### config.mk
export PLATFORM = ihp-sg13g2
export DESIGN_NAME = mppt_po_controlador
export DESIGN_NICKNAME = d
export VERILOG_FILES = /design/src/rtl/mppt_pkg.sv /design/src/rtl/mppt_duty_step.sv /design/src/rtl/mppt_po_controlador.sv
export SDC_FILE = /design/constraint.sdc
export NUM_CORES = 1
export LEC_CHECK = 0
export ABC_AREA = 1
export CAP_MARGIN = 20
export CELL_PAD_IN_SITES_DETAIL_PLACEMENT = 0
export CELL_PAD_IN_SITES_GLOBAL_PLACEMENT = 1
export CORE_MARGIN = 18
export CORE_UTILIZATION = 50
export CTS_CLUSTER_DIAMETER = 80
export DETAILED_ROUTE_END_ITERATION = 7
export DONT_BUFFER_PORTS = 1
export PLACE_DENSITY_LB_ADDON = 0.1
export RECOVER_POWER = 25
export SYNTH_ARGS = -nofsm -noshare
export SYNTH_HDL_FRONTEND = slang
export SYNTH_HIERARCHICAL = 1
export SYNTH_SLANG_ARGS = --single-unit
### constraint.sdc
create_clock -name clk -period 3.3 [get_ports clk]
set_clock_uncertainty 0.1 [all_clocks]
set_input_delay 0.33 -clock clk [delete_from_list [all_inputs] [get_ports clk]]
set_output_delay 0.33 -clock clk [all_outputs]
set_load 0.05 [all_outputs]
### src/rtl/mppt_pkg.sv
// Shared encodings and default widths for the perturb-and-observe MPPT core.
// Imported by the controller top and by its duty-step helper.
package mppt_pkg;

  localparam int unsigned W_ADC_DEF     = 10;
  localparam int unsigned W_DUTY_DEF    = 10;
  localparam int unsigned STEP_DEF      = 4;
  localparam int unsigned DUTY_MIN_DEF  = 50;
  localparam int unsigned DUTY_MAX_DEF  = 950;
  localparam int unsigned DUTY_INIT_DEF = 512;

  typedef enum logic [2:0] {
    ST_IDLE    = 3'd0,
    ST_POWER   = 3'd1,
    ST_COMPARE = 3'd2,
    ST_PERTURB = 3'd3
  } mppt_state_e;

  localparam logic [1:0] FLAG_EQ    = 2'b00;
  localparam logic [1:0] FLAG_UP    = 2'b01;
  localparam logic [1:0] FLAG_DN    = 2'b10;
  localparam logic [1:0] FLAG_NOREF = 2'b11;

  localparam logic DIR_UP = 1'b1;
  localparam logic DIR_DN = 1'b0;

  // Power comparison result as a flag; a missing reference overrides everything.
  function automatic logic [1:0] power_flag(input logic ref_ok,
                                            input logic [31:0] p_now,
                                            input logic [31:0] p_old);
    logic [1:0] f;
    if (!ref_ok) begin
      f = FLAG_NOREF;
    end else if (p_now > p_old) begin
      f = FLAG_UP;
    end else if (p_now < p_old) begin
      f = FLAG_DN;
    end else begin
      f = FLAG_EQ;
    end
    return f;
  endfunction

endpackage

### src/rtl/mppt_duty_step.sv
// Combinational duty perturbation: step in the current direction, clamp to the
// allowed window and reverse direction whenever a clamp is reached.
module mppt_duty_step
  import mppt_pkg::*;
#(
  parameter int unsigned W_DUTY   = W_DUTY_DEF,
  parameter int unsigned STEP     = STEP_DEF,
  parameter int unsigned DUTY_MIN = DUTY_MIN_DEF,
  parameter int unsigned DUTY_MAX = DUTY_MAX_DEF
) (
  input  logic [W_DUTY-1:0] duty,
  input  logic              dir,
  input  logic [1:0]        flag,
  output logic [W_DUTY-1:0] duty_next,
  output logic              dir_next
);

  localparam logic [W_DUTY:0]   STEP_W  = (W_DUTY+1)'(STEP);
  localparam logic [W_DUTY:0]   MIN_W   = (W_DUTY+1)'(DUTY_MIN);
  localparam logic [W_DUTY:0]   MAX_W   = (W_DUTY+1)'(DUTY_MAX);
  localparam logic [W_DUTY-1:0] MIN_N   = W_DUTY'(DUTY_MIN);
  localparam logic [W_DUTY-1:0] MAX_N   = W_DUTY'(DUTY_MAX);

  logic [W_DUTY:0] duty_wide_s;
  logic [W_DUTY:0] cand_s;

  // One-bit-wider step; on the way down the extra bit flags a wrap below zero.
  always_comb begin
    duty_wide_s = {1'b0, duty};
    cand_s      = duty_wide_s;
    duty_next   = duty;
    dir_next    = dir;
    if (flag == FLAG_EQ) begin
      duty_next = duty;
      dir_next  = dir;
    end else if (dir == DIR_UP) begin
      cand_s = duty_wide_s + STEP_W;
      if (cand_s >= MAX_W) begin
        duty_next = MAX_N;
        dir_next  = DIR_DN;
      end else begin
        duty_next = cand_s[W_DUTY-1:0];
        dir_next  = dir;
      end
    end else begin
      cand_s = duty_wide_s - STEP_W;
      if (cand_s[W_DUTY] || (cand_s <= MIN_W)) begin
        duty_next = MIN_N;
        dir_next  = DIR_UP;
      end else begin
        duty_next = cand_s[W_DUTY-1:0];
        dir_next  = dir;
      end
    end
  end

endmodule

### src/rtl/mppt_po_controlador.sv
// Perturb-and-observe MPPT control core: one sample per four cycles, forms
// v*i, compares with the previous power and steps the duty command.
module mppt_po_controlador
  import mppt_pkg::*;
#(
  parameter int unsigned W_ADC     = W_ADC_DEF,
  parameter int unsigned W_DUTY    = W_DUTY_DEF,
  parameter int unsigned STEP      = STEP_DEF,
  parameter int unsigned DUTY_MIN  = DUTY_MIN_DEF,
  parameter int unsigned DUTY_MAX  = DUTY_MAX_DEF,
  parameter int unsigned DUTY_INIT = DUTY_INIT_DEF
) (
  input  logic              clk,
  input  logic              rst,
  input  logic              sample_valid,
  input  logic [W_ADC-1:0]  v_in,
  input  logic [W_ADC-1:0]  i_in,
  output logic              busy,
  output logic [W_DUTY-1:0] duty,
  output logic              duty_valid,
  output logic [2:0]        state,
  output logic [1:0]        flag
);

  localparam int unsigned    W_P       = 2 * W_ADC;
  localparam logic [W_DUTY-1:0] DUTY_RST = W_DUTY'(DUTY_INIT);

  mppt_state_e       state_r;
  logic [W_ADC-1:0]  v_r;
  logic [W_ADC-1:0]  i_r;
  logic [W_P-1:0]    p_r;
  logic [W_P-1:0]    p_prev_r;
  logic              p_prev_ok_r;
  logic [1:0]        flag_r;
  logic              dir_r;
  logic [W_DUTY-1:0] duty_r;
  logic              duty_valid_r;
  logic [W_DUTY-1:0] duty_next_s;
  logic              dir_next_s;

  mppt_duty_step #(
    .W_DUTY   (W_DUTY),
    .STEP     (STEP),
    .DUTY_MIN (DUTY_MIN),
    .DUTY_MAX (DUTY_MAX)
  ) u_duty_step (
    .duty      (duty_r),
    .dir       (dir_r),
    .flag      (flag_r),
    .duty_next (duty_next_s),
    .dir_next  (dir_next_s)
  );

  // Sample / power / compare / perturb sequencer with all outputs registered.
  always_ff @(posedge clk or negedge rst) begin
    if (!rst) begin
      state_r      <= ST_IDLE;
      v_r          <= {W_ADC{1'b0}};
      i_r          <= {W_ADC{1'b0}};
      p_r          <= {W_P{1'b0}};
      p_prev_r     <= {W_P{1'b0}};
      p_prev_ok_r  <= 1'b0;
      flag_r       <= FLAG_EQ;
      dir_r        <= DIR_UP;
      duty_r       <= DUTY_RST;
      duty_valid_r <= 1'b0;
    end else begin
      duty_valid_r <= 1'b0;
      case (state_r)
        ST_IDLE: begin
          if (sample_valid) begin
            v_r     <= v_in;
            i_r     <= i_in;
            state_r <= ST_POWER;
          end else begin
            state_r <= ST_IDLE;
          end
        end
        ST_POWER: begin
          p_r     <= W_P'(v_r) * W_P'(i_r);
          state_r <= ST_COMPARE;
        end
        ST_COMPARE: begin
          flag_r <= power_flag(p_prev_ok_r, 32'(p_r), 32'(p_prev_r));
          // Falling power means the last perturbation went the wrong way.
          if (p_prev_ok_r && (p_r < p_prev_r)) begin
            dir_r <= ~dir_r;
          end else begin
            dir_r <= dir_r;
          end
          p_prev_r    <= p_r;
          p_prev_ok_r <= 1'b1;
          state_r     <= ST_PERTURB;
        end
        ST_PERTURB: begin
          duty_r       <= duty_next_s;
          dir_r        <= dir_next_s;
          duty_valid_r <= 1'b1;
          state_r      <= ST_IDLE;
        end
        default: begin
          state_r <= ST_IDLE;
        end
      endcase
    end
  end

  assign state      = state_r;
  assign busy       = (state_r != ST_IDLE);
  assign flag       = flag_r;
  assign duty       = duty_r;
  assign duty_valid = duty_valid_r;

endmodule
==> results of run 1 <==
-- cells in the mapped netlist (12+ instances only) --
cell,n,area (um2)
nand2_1,260,1890
inv_1,135,735
nor2_1,114,827
xnor2_1,92,1340
nand3_1,88,798
a21oi_1,79,717
dfrbpq_1,77,3770
nand2_2,51,555
o21ai_1,46,417
nand2b_1,38,345
xor2_1,37,537
mux2_1,26,472
nor2b_1,25,227
and2_1,19,172
buf_1,13,94.3
buf_8,12,283
-- area by class of cell --
class                           count  area (um2)
Fill cell                        1725       13200
Multi-Input combinational cell    934        8950
Sequential cell                    77        3770
Inverter                          140         771
Clock buffer                       17         749
Timing Repair Buffer               41         303
Clock inverter                      3        16.3
Tie cell                            1        7.26
-- sequential cells by signal (all words and copies together) (netlist names) --
signal,count
p_prev_r,20
p_r,20
duty,10
i_r,10
v_r,10
flag,2
state,2
dir_r,1
duty_valid,1
p_prev_ok_r,1
-- stage by stage --
step	instance area [um2]	utilization [%]
6_report	14600	52.5
3_3_place_gp	13800	49.6
4_1_cts	14600	52.4
2_1_floorplan	14100	-
5_1_grt	14600	52.5
3_5_place_dp	13800	49.6
-- how the worst max path moves through the flow --
| stage | from | endpoint |
|---|---|---|
| 2_1_floorplan | v_r[2] | p_r[17] |
| 3_3_place_gp | v_r[2] | p_r[18] |
| 6_report | v_r[1] | p_r[18] |
| 5_1_grt | v_r[2] | p_r[18] |
| 3_5_place_dp | v_r[2] | p_r[18] |
| 4_1_cts | v_r[2] | p_r[17] |
-- what timing repair did --
| item | CTS | global route |
|---|---|---|
| setup buffers | 0 | 2 |
| endpoints found under the setup margin | 0 | 5 |
| gates resized for setup | 0 | 2 |
-- worst reg2reg max path: stages, from the launching register on --
cell,delay (ns)
dfrbpq_1,0.21
buf_1,0.21
nand2_1,0.15
nand2_1,0.08
o21ai_1,0.07
xnor2_1,0.13
nor2_1,0.13
xnor2_1,0.17
xnor2_1,0.18
buf_1,0.11
xnor2_1,0.09
nand2_2,0.08
nand3_1,0.06
nand3_1,0.11
nand3_1,0.09
nand3_1,0.16
nand2_1,0.08
nand3_1,0.13
nand2_2,0.07
nand3_1,0.07
nand2_1,0.08
nand2_2,0.06
nand2_2,0.04
nand2_2,0.05
nand2_1,0.04
nand2_1,0.05
nand3_1,0.04
nand2_1,0.05
-- logic make-up after synthesis --
| logic type | share of synthesized area, % |
|---|---|
| buffers and inverters | 9.45 |
| other | 0.0516 |
| XOR/XNOR | 13.3 |
| flip-flops | 26.8 |
| multiplexers | 3.50 |
| AO/OA/AOI/OAI | 9.57 |
| AND/OR/NAND/NOR | 37.3 |
-- per-layer routing --
layer | share of wire, % | vias to the layer above | GRT usage [%]
Metal2 | 56 | 3063 | 20.5
Metal4 | 1.3 | 0 | 0
Metal3 | 43 | 62 | 12.9
Metal1 | - | 3845 | -
Metal5 | 0 | - | 0
==> metrics, run 1 <==
DIE AREA around 41000 um2; initial antenna violation count 0; Post-Place Cells 1191; Avg WL per Cell 20.0 um; worst slew pin tran 0.385 ns; final setup vio count 0; worst-case reg-to-reg path depth 27; Hold Fails Final Rpt 0; Core Area 27800 um2; Post-Route Setup TNS 0 ns; TritonRoute pass-1 iters 4; DR iter-0 viols 256; Buffers on Ports 0; minimum clock period between 2 and 3 ns; WP depth 27; n_diodes 0; crit-path max cell delay between 0.2 and 0.25 ns; Metal2 WL 13.5 mm; commonest non-fill, non-tap cell in the layout nand2_1; Synth Flop Type dfrbpq_1; Die W ~200 um; Top Family by Delay on Critical Path simple AND/OR/NAND/NOR gates; CP Launch Type register; final worst slack between 0.3 and 0.4 ns; Worst-path clk slew about 0.030 ns; flop2flop setup slack 0.34 ns; first-pass GRT wire length 40.3 mm; Seq/Total Area, Yosys 26.8%; CTS tree done; #FFs+latches synth 77; WL Metal3 10.4 mm; pins over their fanout limit 1; Die Ht 204 um; Syn Area/Cell 11.8 um2; hold crit path type input port to asynchronous set/reset pin; worst path buffer plus inverter count 2; reg-to-reg endpoint p_r[18]; routability cong. 0.490; Cells after Synth 1188; Final Net Count between 1k and 1.5k; antenna viol nets, final 0; CP Class register to register; largest net degree at the start of global routing 78; Max Cap Violations 0; CTS Hold Bufs 0; status complete, but fails checks; pre-CTS setup slack 0.266 ns; n_taps 0; Slew Limit Fails 0; Non-Filler Instances roughly 1.2k; routed vias 6970; deepest clock path buffer count 2; vias in the first global route 7014; GR Util All Layers around 8.2%; GR Overflow Total 0; CTS sink cnt 77; worst skew pair latency 0.31 ns; Netlist cell types 33; Hold WS 0.0281 ns; Rows 44; final WL about 24 mm; failing checks fanout limit; FMAX 338 MHz; Residual DRC 0; Post-Syn Nets ~1.2k; DPL Wire Length 19.4 mm; leading cell types in the layout, fill and taps excluded nand2_1 (260), inv_1 (138), nor2_1 (114); IO Pins 40; Syn Std Cell Area 14100 um2; CTS HTree Levels 4; layout cell share with drive strength beyond 1 7.17%; Syn. warnings 4; crit-path max FO 7; Via-to-Cell Ratio roughly 5.7; crit path DAT 3.05 ns; CP max stage cell dfrbpq_1; TritonCTS buffer count 17; WL Metal4 322 um; Final period util 89.6%; Req. time, crit path 3.40 ns; Layout area overhead 3.64%; starting density of the core 50.6%; clk root buf buf_8; reg2reg start v_r[1]; CP endpoint kind register; Slew Limit Headroom 84.7%
Power of run 1 is not shown: default switching activity piles up to over one toggle a cycle in this logic, so the estimate is an artifact.
==> inputs of run 2 (changes only) <==
--- a/config.mk
+++ b/config.mk
@@ -9,11 +9,13 @@
 export CAP_MARGIN = 20
 export CELL_PAD_IN_SITES_DETAIL_PLACEMENT = 0
 export CELL_PAD_IN_SITES_GLOBAL_PLACEMENT = 1
+export CORE_ASPECT_RATIO = 1.25
 export CORE_MARGIN = 18
 export CORE_UTILIZATION = 50
 export CTS_CLUSTER_DIAMETER = 80
 export DETAILED_ROUTE_END_ITERATION = 7
 export DONT_BUFFER_PORTS = 1
+export GPL_TIMING_DRIVEN = 0
 export PLACE_DENSITY_LB_ADDON = 0.1
 export RECOVER_POWER = 25
 export SYNTH_ARGS = -nofsm -noshare
==> run 2 against run 1 <==
The flow still finishes with violations (fanout limit). Wire length rose by 12%. Global-route usage grew 0.95 points. Non-clock buffer count grew 30. Via count increased by 4.4%. Sequential share of layout area fell by 0.91 points. Critical path depth is 3 lower. Worst hold slack better by 0.016 ns. Critical endpoint is now p_r[17].
==> metrics, run 2 (synthesis results as in run 1) <==
antenna viol nets, final 0 (unchanged); final setup vio count 0 (unchanged); Die Ht 223 um (+9.7%); FMAX 337 MHz (-0.45%); crit path DAT 3.06 ns (about the same); Top Family by Delay on Critical Path simple AND/OR/NAND/NOR gates; CP endpoint kind register; CTS HTree Levels 4 (unchanged); final WL 27.3 mm (+12%); pre-CTS setup slack 0.227 ns (-0.0388 ns); vias in the first global route 7059 (+0.64%); starting density of the core 50.9% (+0.24 points); Metal2 GRT Util 23.6% (+3.1 points); DR iter-0 viols 329 (+29%); Final Net Count 1265 (+2.4%); Top Registers p_prev_r x20, p_r x20; Rows 49 (+11%); placed cell area 14300 um2 (+3.7%); CTS Hold Bufs 0 (unchanged); cell area after layout 15100 um2 (+3.6%); reg2reg start i_r[5]; TritonRoute pass-1 iters 4 (unchanged); Fill cells 1645 (-4.6%); multi-input logic area 8950 um2 (unchanged); CP Class register to register; Residual DRC 0 (unchanged); DIE AREA 41600 um2 (+0.18%); status complete, but fails checks; minimum clock period 2.97 ns (+0.0133 ns); CP max stage cell dfrbpq_1; Worst-path clk slew 0.03 ns (about the same); Buffers on Ports 0 (unchanged); Slew Limit Headroom 85.1% (+0.46 points); deepest clock path buffer count 2 (unchanged); Final period util 90.0% (+0.40 points); CTS sink cnt 77 (unchanged); WP depth 24 (-11%); crit-path max cell delay 0.21 ns (about the same); Reg area 3770 um2 (unchanged); n_taps 0 (unchanged); CTS tree done; Layout area overhead 7.41%; Avg WL per Cell 22.0 um (+9.8%); worst slew pin tran 0.373 ns (-0.0114 ns); worst path buffer plus inverter count 3 (+1); leading cell types in the layout, fill and taps excluded nand2_1 (260), inv_1 (138), nor2_1 (114); pins over their fanout limit 1 (unchanged); IO Pins 40 (unchanged); GR peak layer Metal2; GR Overflow Total 0 (unchanged); commonest non-fill, non-tap cell in the layout nand2_1; Req. time, crit path 3.39 ns (about the same); crit-path max FO 8 (+1); n_diodes 0 (unchanged); GR Util All Layers 9.10% (+0.95 points); Die W 186 um (-8.7%); grt Metal3 use 13.4% (+0.44 points); first-pass GRT wire length 43.8 mm (+8.7%); Critical Path, Cell by Cell buf_8 -> buf_2 -> nand2_2 -> xnor2_1 -> nor2_1 -> nor2_2 -> xor2_1 -> xnor2_1 -> nand3_1 -> and2_1 -> xnor2_1 -> xnor2_1 -> xor2_1 -> xnor2_1 -> nand3_1 -> nand2_2 -> inv_2 -> o21ai_1 -> nand2_2 -> nand2_2 -> nand2_2 -> nand3_1 -> nand3_1 -> nand2_2; Hold Fails Final Rpt 0 (unchanged); TritonCTS buffer count 17 (unchanged); largest net degree at the start of global routing 78 (unchanged); Max Cap Violations 0 (unchanged); hold crit path type input port to asynchronous set/reset pin; Crit path top cell by count nand2_2; worst skew pair latency 0.30 ns (about the same); layout cell share with drive strength beyond 1 9.57% (+2.4 points); clk root buf buf_8; final worst slack 0.331 ns (-0.0133 ns); routed vias 7279 (+4.4%); DPL Wire Length 22.1 mm (+14%); Slew Limit Fails 0 (unchanged); Via-to-Cell Ratio 5.86 (+1.9%); reg-to-reg endpoint p_r[17]; failing checks fanout limit; initial antenna violation count 0 (unchanged); RSZ-0062 raised after global routing no; Core Area 27600 um2 (-0.48%); flop2flop setup slack 0.33 ns (about the same); Metal4 Track Usage GR 0.344% (+0.34 points); Post-Route Setup TNS 0 ns (unchanged); routability cong. 0.481 (-1.8%); CP Launch Type register; worst-case reg-to-reg path depth 24 (-11%)
-- run 2: worst max-delay path by stage --
| stage | start | end | slack (ns) |
|---|---|---|---|
| after global routing | i_r[2] | p_r[18] | 0.002 |
| final | i_r[5] | p_r[17] | 0.33 |
| after CTS | i_r[2] | p_r[18] | 0.21 |
| after floorplan | v_r[2] | p_r[17] | 0.77 |
| after global placement | v_r[0] | p_r[17] | 0.52 |
| after detailed placement | i_r[2] | p_r[18] | 0.23 |
-- run 2: metal layers --
metal / part of all wire, % / vias up / wire length (um)
Metal5: 0 / - / 0
Metal4: 2.9 / 0 / 780
Metal3: 40 / 123 / 11000
Metal2: 57 / 3238 / 15500
Metal1: - / 3918 / -
-- run 2: cell type report --
type	instances	area share (%)
plain buffers	36	3.69
inverters	140	5.11
multi-input cells	934	59.3
clock buffers	17	4.96
clock inverters	3	0.108
flip-flops and latches	77	25.0
tie cells	1	0.0481
repair buffers	35	1.83
-- run 2: worst reg2reg max path, stage delays in order, from the launching register on --
cell and delay (ns):
dfrbpq_1 0.21, buf_8 0.10, buf_2 0.15, nand2_2 0.11, xnor2_1 0.16, nor2_1 0.08, nor2_2 0.07, xor2_1 0.19
xnor2_1 0.14, nand3_1 0.15, and2_1 0.12, xnor2_1 0.11, xnor2_1 0.14, xor2_1 0.17, xnor2_1 0.15, nand3_1 0.12
nand2_2 0.06, inv_2 0.03, o21ai_1 0.15, nand2_2 0.07, nand2_2 0.05, nand2_2 0.06, nand3_1 0.04, nand3_1 0.10
nand2_2 0.04
-- run 2: stage by stage --
step	utilization (%)	hold slack, ns	cells
global placement	50.9	0.184	1188
detailed placement	51.7	0.187	1220
CTS	54.5	0.0247	1240
global route	54.6	0.0219	1243
floorplan	-	0.168	1188
finish	54.6	0.0440	1243
-- run 2: repair_timing --
action	in CTS	in global routing
setup buffers	0	2
gates resized for setup	0	12
hold endpoints to repair	0	0
endpoints found under the setup margin	0	5
Power of run 2 is left out for the same reason.
==> inputs of run 3 (changes only) <==
--- a/config.mk
+++ b/config.mk
@@ -16,8 +16,7 @@
 export DETAILED_ROUTE_END_ITERATION = 7
 export DONT_BUFFER_PORTS = 1
 export GPL_TIMING_DRIVEN = 0
-export PLACE_DENSITY_LB_ADDON = 0.1
-export RECOVER_POWER = 25
+export PLACE_DENSITY = 0.89
 export SYNTH_ARGS = -nofsm -noshare
 export SYNTH_HDL_FRONTEND = slang
 export SYNTH_HIERARCHICAL = 1
==> run 3 against run 2 <==
The flow still finishes with violations (fanout limit). Core utilization rose by 0.085 points. Via count grew 0.54%. Maximum frequency fell by 2.0%. Design area increased by 0.16%. Global-route usage shrank 0.48 points. Sequential cell count did not move. Worst hold slack got worse by 0.0074 ns. Critical endpoint unchanged.
==> metrics, run 3 (synthesis results as in run 1) <==
n_taps 0 (unchanged); status complete, but fails checks; failing checks fanout limit; Hold Fails Final Rpt 0 (unchanged); first-pass GRT wire length 41.7 mm (-4.7%); crit path DAT 3.11 ns (+0.05 ns); Worst setup startpoint v_r[2]; Rows 49 (unchanged); largest net degree at the start of global routing 78 (unchanged); cell area after layout 15100 um2 (+0.16%); antenna viol nets, final 0 (unchanged); deepest clock path buffer count 2 (unchanged); initial antenna violation count 0 (unchanged); Worst-path clk slew 0.03 ns (about the same); CTS Hold Bufs 0 (unchanged); worst path buffer plus inverter count 3 (unchanged); Post-Route Setup TNS 0 ns (unchanged); Slew Limit Fails 0 (unchanged); worst slew pin tran 0.365 ns (-0.00782 ns); Die Ht 223 um (unchanged); CP Class register to register; Slew Limit Headroom 85.4% (+0.31 points); CP endpoint kind register; Die W 186 um (unchanged); IO Pins 40 (unchanged); Metal4 Track Usage GR 0% (-0.34 points); Max Cap Violations 0 (unchanged); CP max stage cell dfrbpq_1; Crit path top cell by count nand2_2; starting density of the core 50.9% (unchanged); DPL Wire Length 21.5 mm (-2.8%); commonest non-fill, non-tap cell in the layout nand2_1; flop2flop setup slack 0.27 ns (-0.06 ns); Core Area 27600 um2 (unchanged); final setup vio count 0 (unchanged); reg2reg start v_r[2]; grt Metal3 use 12.3% (-1.1 points); CTS tree done; routability cong. 0.483 (+0.56%); Req. time, crit path 3.38 ns (about the same); worst skew pair latency 0.30 ns (about the same); final WL 26.2 mm (-4.1%); Via-to-Cell Ratio 5.87 (+0.29%); DR iter-0 viols 431 (+31%); pins over their fanout limit 1 (unchanged); Top Family by Delay on Critical Path simple AND/OR/NAND/NOR gates; TritonCTS buffer count 17 (unchanged); FMAX 330 MHz (-2.0%); minimum clock period 3.03 ns (+0.0614 ns); DIE AREA 41600 um2 (unchanged); GR Util All Layers 8.62% (-0.48 points); Final Net Count 1268 (+0.24%); CTS sink cnt 77 (unchanged); hold crit path type input port to asynchronous set/reset pin; vias in the first global route 6884 (-2.5%); Buffers on Ports 0 (unchanged); Residual DRC 0 (unchanged); GR peak layer Metal2; Metal2 GRT Util 23.2% (-0.47 points); n_diodes 0 (unchanged); TritonRoute pass-1 iters 5 (+1); RSZ-0062 raised after global routing no; crit-path max FO 8 (unchanged); leading cell types in the layout, fill and taps excluded nand2_1 (260), inv_1 (138), nor2_1 (114); routed vias 7318 (+0.54%); crit-path max cell delay 0.21 ns (about the same); CP Launch Type register; CTS HTree Levels 4 (unchanged); GR Overflow Total 0 (unchanged); Final period util 91.8% (+1.9 points); Hold WS 0.0366 ns (-0.00740 ns); Avg WL per Cell 21.0 um (-4.3%); placed cell area 14300 um2 (unchanged); layout cell share with drive strength beyond 1 9.63% (+0.057 points); Layout area overhead 7.57%; clk root buf buf_8; Fill cells 1647 (+0.12%); Top Registers p_prev_r x20, p_r x20
## run 3: cell types whose count changed in the layout (fill, tap and decap cells not counted)
cell   before  now
buf_2      14   15
buf_1      36   38
## run 3: layer usage
layer / wire length (um) / up-vias
Metal5: 0 / -
Metal4: 1420 / 0
Metal2: 14700 / 3213
Metal3: 10000 / 187
Metal1: - / 3918
## run 3: final timing paths
kind | cells past startpoint | endpoint
worst max-delay path | 25 | p_r[17]
worst min-delay path | 0 | i_r[9]
worst max register to register | 25 | p_r[17]
max in group asynchronous | 0 | duty[0]
worst min register to register | 2 | duty[9]
min in group clk | 2 | i_r[0]
## run 3: through the flow
stage	util (%)	std cells	setup slack (ns)
2_1_floorplan	-	1188	0.769
3_5_place_dp	51.7	1220	0.191
3_3_place_gp	50.9	1188	0.523
4_1_cts	54.5	1240	0.173
5_1_grt	54.7	1246	0.00301
6_report	54.7	1246	0.270
## run 3: final cells by class
type	instances	area [um2]	area share, %
inverter	140	771	5.10
tie	1	7.26	0.0480
buffer	36	557	3.68
multi-input combinational	934	8950	59.2
sequential	77	3770	24.9
clock inverter	3	16.3	0.108
clock buffer	17	749	4.95
timing repair buffer	38	299	1.98
## run 3: timing repair
item,CTS,global route
endpoints found under the setup margin,0,5
setup buffers,0,5
resized for setup,0,13
Power of run 3 is left out for the same reason.
